$ cat config.mk
export PLATFORM = ihp-sg13g2
export DESIGN_NAME = fetch_ctrl
export DESIGN_NICKNAME = d
export VERILOG_FILES = /design/src/rtl/fetch_ctrl.sv
export SDC_FILE = /design/constraint.sdc
export NUM_CORES = 1
export LEC_CHECK = 0
export ABC_AREA = 1
export CAP_MARGIN = 30
export CORE_AREA = 22 22 85 88
export DETAILED_ROUTE_END_ITERATION = 10
export DIE_AREA = 0 0 107 110
export DONT_BUFFER_PORTS = 1
export PLACE_DENSITY = 0.47
export SYNTH_ARGS = -nofsm -noshare
export SYNTH_HDL_FRONTEND = slang
export SYNTH_SLANG_ARGS = --single-unit
$ cat constraint.sdc
create_clock -name clk -period 2.1 [get_ports clk]
set_input_delay 0.21 -clock clk [delete_from_list [all_inputs] [get_ports clk]]
set_output_delay 0.21 -clock clk [all_outputs]
set_load 0.03 [all_outputs]
$ cat src/rtl/fetch_ctrl.sv
// Fetch-stage controller: PC source selection, imem request/ack handshake,
// redirect arbitration (exception > branch > timeout) and IF/ID strobes.
module fetch_ctrl #(
  parameter int XLEN           = 32,
  parameter int TIMEOUT_CYCLES = 15
) (
  input  logic            clk,
  input  logic            rst_n,
  input  logic            stall_in,
  input  logic            branch_taken_in,
  input  logic [XLEN-1:0] branch_offset_in,
  input  logic            exception_in,
  input  logic            imem_ack_in,
  output logic [1:0]      pc_src_out,
  output logic [XLEN-1:0] alt_pc_out,
  output logic            imem_req_out,
  output logic            if_capture_out,
  output logic            if_valid_out,
  output logic            flush_out,
  output logic            fetch_fault_out
);

  localparam int CNT_W = $clog2(TIMEOUT_CYCLES + 1);
  localparam logic [CNT_W-1:0] CNT_LAST = CNT_W'(TIMEOUT_CYCLES - 1);
  localparam logic [CNT_W-1:0] CNT_MAX  = CNT_W'(TIMEOUT_CYCLES);

  localparam logic [1:0] SRC_ALT  = 2'd0;
  localparam logic [1:0] SRC_SEQ  = 2'd1;
  localparam logic [1:0] SRC_EXC  = 2'd2;
  localparam logic [1:0] SRC_ZERO = 2'd3;

  typedef enum logic [1:0] {BOOT, REQ, HELD, DRAIN} state_t;

  state_t           state, state_nxt;
  logic [CNT_W-1:0] wait_cnt, wait_cnt_nxt;
  logic             req_active;
  logic             ack;
  logic             timeout;

  function automatic logic [CNT_W-1:0] sat_inc(input logic [CNT_W-1:0] c);
    return (c == CNT_MAX) ? c : c + 1'b1;
  endfunction

  always_ff @(posedge clk or negedge rst_n) begin
    if (!rst_n) begin
      state    <= BOOT;
      wait_cnt <= '0;
    end else begin
      state    <= state_nxt;
      wait_cnt <= wait_cnt_nxt;
    end
  end

  always_comb begin
    pc_src_out      = SRC_ALT;
    alt_pc_out      = '0;
    imem_req_out    = 1'b0;
    if_capture_out  = 1'b0;
    if_valid_out    = 1'b0;
    flush_out       = 1'b0;
    fetch_fault_out = 1'b0;
    state_nxt       = state;
    wait_cnt_nxt    = wait_cnt;

    // Request is held high through stalls until acked, so it depends on state only.
    req_active   = (state == REQ) || (state == DRAIN);
    imem_req_out = req_active;
    ack          = req_active && imem_ack_in;
    timeout      = req_active && !imem_ack_in && (wait_cnt == CNT_LAST);

    case (state)
      BOOT: begin
        pc_src_out   = SRC_ZERO;
        state_nxt    = REQ;
        wait_cnt_nxt = '0;
      end
      default: begin
        if_capture_out = ack;
        if (exception_in || branch_taken_in || timeout) begin
          flush_out    = 1'b1;
          wait_cnt_nxt = '0;
          // An unacked request must still be completed before fetching anew.
          state_nxt    = (req_active && !imem_ack_in) ? DRAIN : REQ;
          if (exception_in) begin
            pc_src_out = SRC_EXC;
          end else if (branch_taken_in) begin
            pc_src_out = SRC_ALT;
            alt_pc_out = branch_offset_in;
          end else begin
            pc_src_out      = SRC_EXC;
            fetch_fault_out = 1'b1;
          end
        end else begin
          case (state)
            REQ: begin
              if (ack) begin
                wait_cnt_nxt = '0;
                if (!stall_in) begin
                  pc_src_out   = SRC_SEQ;
                  if_valid_out = 1'b1;
                end else begin
                  state_nxt = HELD;
                end
              end else begin
                wait_cnt_nxt = sat_inc(wait_cnt);
              end
            end
            HELD: begin
              wait_cnt_nxt = '0;
              if (!stall_in) begin
                pc_src_out   = SRC_SEQ;
                if_valid_out = 1'b1;
                state_nxt    = REQ;
              end
            end
            DRAIN: begin
              if (ack) begin
                wait_cnt_nxt = '0;
                state_nxt    = REQ;
              end else begin
                wait_cnt_nxt = sat_inc(wait_cnt);
              end
            end
            default: ;
          endcase
        end
      end
    endcase
  end

endmodule

---- Yosys cells after proc, flatten, opt, wreduce, memory -nomap -nowiden ----
Index checks and enable logic that the tools add are counted.
operators by class
  muxes and demuxes ....................... 36
  reduce and logical (&&, ||, !) cells .... 13
  eq/ne operators ......................... 10
  $add $sub $neg .......................... 1
operator list
  kind                   number
  $mux W32               4
  $mux W2                11
  $mux W4                4
  $mux W1                13
  $ne A4 B2 Y1 const B   3
  $eq A4 B4 Y1 const B   2
  $pmux W4 S2            1
  $pmux W2 S3            1
  $ne A5 B4 Y1 const B   1
  $reduce_and A5 Y1      1
  $reduce_bool A5 Y1     1
  $add A4 B1 Y4 const B  1
  $eq A2 B2 Y1 const B   2
  $ne A4 B4 Y1 const B   1
  $pmux W1 S2            2
  $reduce_bool A4 Y1     1
  $logic_and A1 B1 Y1    3
  $logic_or A1 B1 Y1     3
  $eq A2 B1 Y1 const B   1
  $logic_not A2 Y1       1
  $reduce_and A2 Y1      1
  $reduce_or A2 Y1       1
  $logic_not A1 Y1       1
storage, ports and cells
  flip-flop bits (word level) ............. 6
  output and inout bits ................... 39

---- Depth between registers and ports, before layout ----
Gate-level depths: netlist (run 1).
  word-level depth ........................ 7
  mapped depth ............................ 8

---- Worst setup path before layout (run 1) ----
OpenSTA, ideal clock, no wires.
  path kind ............................... register to output
  start point ............................. register state[0]
  end point ............................... output port alt_pc_out[10]
  cell stages (with the launch flop) ...... 6
  data required time ...................... 1.890 ns
  data arrival time ....................... 0.931 ns
  setup slack ............................. 0.959 ns
  path through ............................ dfrbpq_1 -> nor2_1 -> nor2_1 -> inv_2 -> buf_8 -> nor2b_1
on the way
  cells in the longest elaborated chain, start to end .. 7
  elaborated cells between the ends (all ways) .. 9
RTL lines
  element                                       line  source
  start, declared                               34    state_t state, state_nxt;
  start signal, assigned                        49    state <= state_nxt;
  $eq A2 B1 Y1 or $eq A2 B2 Y1 (tied branches)  66    req_active = (state == REQ) || (state == DRAIN);
  $logic_or A1 B1 Y1                            66
  $logic_and A1 B1 Y1 (2 in a row)              69    timeout = req_active && !imem_ack_in && (wait_cnt == CNT_LAST);
  $logic_or A1 B1 Y1                            79    if (exception_in || branch_taken_in || timeout) begin
  $mux W32                                      79
  $mux W32 *                                    71    case (state)
  end, declared                                 15    output logic [XLEN-1:0] alt_pc_out,
Mark *: on every way between the ends. The rest lies on a longest branch, timed or not.

---- Worst setup path in the final report (run 1) ----
  start point ............................. register state[0]
  end point ............................... output port alt_pc_out[17]
Same word-level chain as after synthesis.

==> metrics, run 1 <==
final design utilization 0.274; min cycle time layout 1.60 ns; first-pass GRT wire length 4990 microns; Mapped Nets 129; pin count of the biggest net entering global routing 9; arrival time worst endpoint 1.39 ns; worst path cell trace nor2_1 > nor2_1 > inv_2 > buf_1 > buf_1 > nor2b_1; Worst Path Required 1.89 ns; cts repair resizes 0; postcts setup bufs 0; top-level port count 77; Setup Total Neg Slack 0 ns; Peak VDD IR 0.956 mV; fraction of layout cells with a size suffix above 1 0.158; CTS tree built; dominant cell by count in the synthesized netlist nor2b_1; core area 4040 sq um; Min Hold Slack 0.159 ns; HPWL after DPL 3310 microns; Largest stage delay, worst path 0.37 ns; Fmax 623 MHz; min-delay worst type primary input to asynchronous set/reset pin; vias in the first global route 573; CTS root buffer buf_2; Layout fillers 294; DR vias/cell 5.89; Seq. cell area 294 sq um; Slew Limit Fails 0; TritonRoute pass-1 iters 3; Layout Cells excl Fill 95; Post-CTS Hold Buffers 0; Placement Cell Area 1080 sq um; number of port buffers 0; # diodes 0; post-synthesis sequential area ratio 0.262; count of cell types in the netlist 22; Skew-Pair Late Insertion Delay 0.14 ns; Synth area leaders nor2b_1 29%, dfrbpq_1 26%, nand2_1 6.5%; clock slew at reported path FFs 0.04 ns; Multi-input gate area 706 sq um; gpl congestion 0.572; Gate Count Post-Synth 91; Post-DRT Antenna Nets 0; Post-Route WL 3590 microns; startpoint types flop; P per Cell Area 268 nW/um^2; CP max-delay cell dfrbpq_1; wire per inst 37.8 microns; skew final 0.00245 ns; status finished clean; Final Hold Viols 0; Iter 0 DRT Violations 20; syn_area_per_cell 12.3 sq um; total die area 11,800 sq um; synth warn 1; top cells by count, synth 36 x nor2b_1, 10 x nand2_1, 6 x dfrbpq_1, 6 x nor2_1, 4 x nand3_1; total track usage 0.0408; crit-path max FO 8; FF+latch count, synth 6; residual DRC count 0; Post-Syn Area 1120 sq um; crit end category output pin; GRT overflow 0; top_reg_cell synth dfrbpq_1; Yosys top cell area share 0.291; FP Rows 17; max-fanout violation count 0; Max Cap Viol 0; area leader, netlist nor2b_1; H-tree levels 1; Final Instance Area 1110 sq um; nets 135; placed instance count 92; Area growth, synth to finish -1.29%; clock sinks 6; RSZ-0062 raised after global routing false; Tapcell Cnt 0; routed vias 560; antenna violations before repair 0; CTS Buf Count 3; crit share post-route 0.764; Worst-Margin Slew 0.326 ns; R2R depth 7; die height 110 microns; die width 107 microns; Max Root-Sink Buffers 2; headroom to the max-slew limit 0.870; Leakage 185 nW; starting density of the core 0.278; Final setup viols 0; kind of critical path flop to output pin
## worst paths after layout
kind	endpoint	slack [ns]	from
setup / recovery	alt_pc_out[17]	0.50	state[0]
hold / removal	wait_cnt[2]	0.16	rst_n
setup reg to reg	state[1]	1.09	state[0]
hold reg to reg	state[1]	0.36	state[1]
max in group asynchronous	state[0]	1.92	rst_n
min in group clk	wait_cnt[0]	0.23	imem_ack_in
## flip-flops by register name, summed over array words and instances, names as in the netlist
register,count
state,2
wait_cnt,4
## layout by cell type (no fill, tap or decap), types with 3 or more instances in the layout
cell / synthesis / final
nor2_2: 3 / 3
nand3_1: 4 / 4
buf_2: 0 / 3
dfrbpq_1: 6 / 6
nand2_2: 3 / 3
nor2b_1: 36 / 36
inv_1: 3 / 3
nand2_1: 10 / 10
buf_1: 0 / 4
nor2_1: 6 / 6
## layout make-up
| class | count | share of cell area |
|---|---|---|
| Clock buffer | 3 | 0.0245 |
| Inverter | 6 | 0.0475 |
| Multi-Input combinational cell | 76 | 0.637 |
| Sequential cell | 6 | 0.265 |
| Timing Repair Buffer | 4 | 0.0262 |
## per-stage QoR
stage	worst slack (ns)	power, mW
after detailed placement	0.621	0.247
after floorplan	0.959	0.241
after global routing	0.339	0.311
after CTS	0.455	0.300
after global placement	0.660	0.247
final	0.496	0.297
## cells by family after synthesis
kind of cell / Yosys count / share of synthesized area
AND/OR/NAND/NOR: 70 / 0.564
buffers and inverters: 9 / 0.110
flip-flops: 6 / 0.262
AO/OA/AOI/OAI: 4 / 0.0388
XOR/XNOR: 2 / 0.0258
## per-layer routing
| layer | routed length (microns) | global-route usage | up-vias | part of all wire |
|---|---|---|---|---|
| Metal5 | 0 | 0 | - | 0 |
| Metal4 | 0 | 0 | 0 | 0 |
| Metal3 | 1560 | 0.0624 | 0 | 0.43 |
| Metal2 | 2030 | 0.105 | 266 | 0.57 |
| Metal1 | - | - | 294 | - |
## critical path, delay by kind of cell (launching register included)
kind,cells,cell delay [ns]
AND/OR/NAND/NOR,3,0.55
flip-flops,1,0.37
buffers and inverters,3,0.34
## power by group
part | total, mW | internal (mW) | switching, mW
registers | 0.162 | 0.157 | 0.00552
clock network | 0.0531 | 0.0280 | 0.0249
logic | 0.0818 | 0.0272 | 0.0546
Note: power is estimated with default switching activity, not from simulation.
==> run 2, diff against run 1 <==
--- a/config.mk
+++ b/config.mk
@@ -11,7 +11,7 @@
 export DETAILED_ROUTE_END_ITERATION = 10
 export DIE_AREA = 0 0 107 110
 export DONT_BUFFER_PORTS = 1
-export PLACE_DENSITY = 0.47
+export PLACE_DENSITY = 0.48
 export SYNTH_ARGS = -nofsm -noshare
 export SYNTH_HDL_FRONTEND = slang
 export SYNTH_SLANG_ARGS = --single-unit
==> constraint.sdc (replaced) <==
create_clock -name clk -period 1.47 [get_ports clk]
set_input_delay 0.147 -clock clk [delete_from_list [all_inputs] [get_ports clk]]
set_output_delay 0.147 -clock clk [all_outputs]
set_load 0.03 [all_outputs]
==> metrics, run 2 (synthesized netlist as in run 1, its figures left out) <==
status finished clean; Largest stage delay, worst path 0.28 ns (-0.09 ns); number of port buffers 0 (unchanged); Min Hold Slack 0.100 ns (-0.0590 ns); Fmax 803 MHz; Max Cap Viol 0 (unchanged); Skew-Pair Late Insertion Delay 0.14 ns (about the same); RSZ-0062 raised after global routing false; skew final 0.000832 ns (-0.00162 ns); residual DRC count 0 (unchanged); vias in the first global route 650 (+13%); Top reg by flops wait_cnt; crit end category output pin; Setup Total Neg Slack 0 ns (unchanged); max-fanout violation count 0 (unchanged); Worst Path Required 1.32 ns (-0.57 ns); H-tree levels 1 (unchanged); Leakage 163 nW (-12%); Slew Limit Fails 0 (unchanged); core area 4040 sq um (unchanged); Max Root-Sink Buffers 2 (unchanged); headroom to the max-slew limit 0.852 (-0.0176); starting density of the core 0.278 (unchanged); crit share post-route 0.847; gpl congestion 0.580 (+1.4%); Critical path buffers and inverters 3 (unchanged); antenna violations before repair 0 (unchanged); Layout fillers 272 (-7.5%); wire per inst 31.7 microns (-16%); Post-CTS Hold Buffers 0 (unchanged); crit-path max FO 8 (unchanged); min cycle time layout 1.24 ns; min-delay worst type primary input to asynchronous set/reset pin; clock slew at reported path FFs 0.04 ns (about the same); worst path cell trace nor2_1 > nor2_1 > inv_2 > buf_1 > nor2b_1 > buf_1; CTS tree built; die height 110 microns (unchanged); commonest non-fill, non-tap cells in the layout 36 x nor2b_1, 20 x buf_8, 15 x buf_1, 10 x nand2_1, 6 x nor2_1; Worst-Margin Slew 0.370 ns (+0.0440 ns); Peak VDD IR 1.48 mV (+55%); Final Instance Area 1660 sq um (+50%); routed vias 647 (+16%); nets 166 (+23%); postcts setup bufs 0 (unchanged); pin count of the biggest net entering global routing 9 (unchanged); Largest regs wait_cnt x4, state x2; top-level port count 77 (unchanged); total die area 11,800 sq um (unchanged); kind of critical path flop to output pin; CP max-delay cell dfrbpq_2; GRT overflow 0 (unchanged); Iter 0 DRT Violations 33 (+65%); die width 107 microns (unchanged); DR vias/cell 5.13 (-13%); # diodes 0 (unchanged); arrival time worst endpoint 1.10 ns (-0.29 ns); first-pass GRT wire length 5520 microns (+11%); FP Rows 17 (unchanged); total track usage 0.0458 (+0.00503); P per Cell Area 286 nW/um^2 (+6.6%); CTS Buf Count 3 (unchanged); fraction of layout cells with a size suffix above 1 0.286 (+0.128); Post-DRT Antenna Nets 0 (unchanged); commonest non-fill, non-tap cell in the layout nor2b_1; HPWL after DPL 3760 microns (+14%); CTS root buffer buf_2; Area growth, synth to finish 48.0%; Post-Route WL 4000 microns (+11%); Tapcell Cnt 0 (unchanged); startpoint types flop; Final Hold Viols 0 (unchanged); CP delay by family, top buffers and inverters; Placement Cell Area 1630 sq um (+51%); Largest register FFs 4 (unchanged); Final setup viols 0 (unchanged); Total Power 0.475 mW (+60%); clock sinks 6 (unchanged); TritonRoute pass-1 iters 4 (+1)
run 2: path summary, 6_finish.rpt:
check | slack (ns) | startpoint | end | depth (start not counted)
max | 0.23 | state[0] | alt_pc_out[10] | 6
min | 0.10 | rst_n | wait_cnt[2] | 0
max reg2reg | 0.58 | state[0] | state[1] | 8
min reg2reg | 0.36 | state[1] | state[1] | 2
max in group asynchronous | 1.35 | rst_n | state[1] | 0
min in group clk | 0.15 | imem_ack_in | wait_cnt[0] | 3
run 2: routing by layer:
metal,track usage,wire length [microns],share of wire
Metal2,0.117,2190,0.55
Metal4,0,13,0.0033
Metal3,0.0710,1800,0.45
Metal5,0,0,0
run 2: cell type report:
| class | count | area [sq um] | area share |
|---|---|---|---|
| Multi-Input combinational cell | 76 | 706 | 0.425 |
| Timing Repair Buffer | 35 | 581 | 0.349 |
| Sequential cell | 6 | 296 | 0.178 |
| Inverter | 6 | 52.6 | 0.0317 |
| Clock buffer | 3 | 27.2 | 0.0164 |
run 2: metrics by stage:
| step | cells | setup WS, ns | util |
|---|---|---|---|
| 3_5_place_dp | 123 | 0.234 | 0.404 |
| 3_3_place_gp | 123 | 0.278 | 0.404 |
| 5_1_grt | 126 | 0.123 | 0.411 |
| 2_1_floorplan | 91 | 0.392 | - |
| 4_1_cts | 126 | 0.0700 | 0.411 |
| 6_report | 126 | 0.225 | 0.411 |
run 2: what timing repair did:
action | 4_1_cts | 5_1_grt
setup endpoints to repair | 0 | 10
resized for setup | 0 | 1
hold endpoints to repair | 0 | 0
run 2: power breakdown:
part / total, mW / internal, mW / switching, mW
Sequential: 0.232 / 0.224 / 0.00751
Combinational: 0.169 / 0.0816 / 0.0876
Clock: 0.0735 / 0.0400 / 0.0334
Total: 0.475 / 0.346 / 0.129
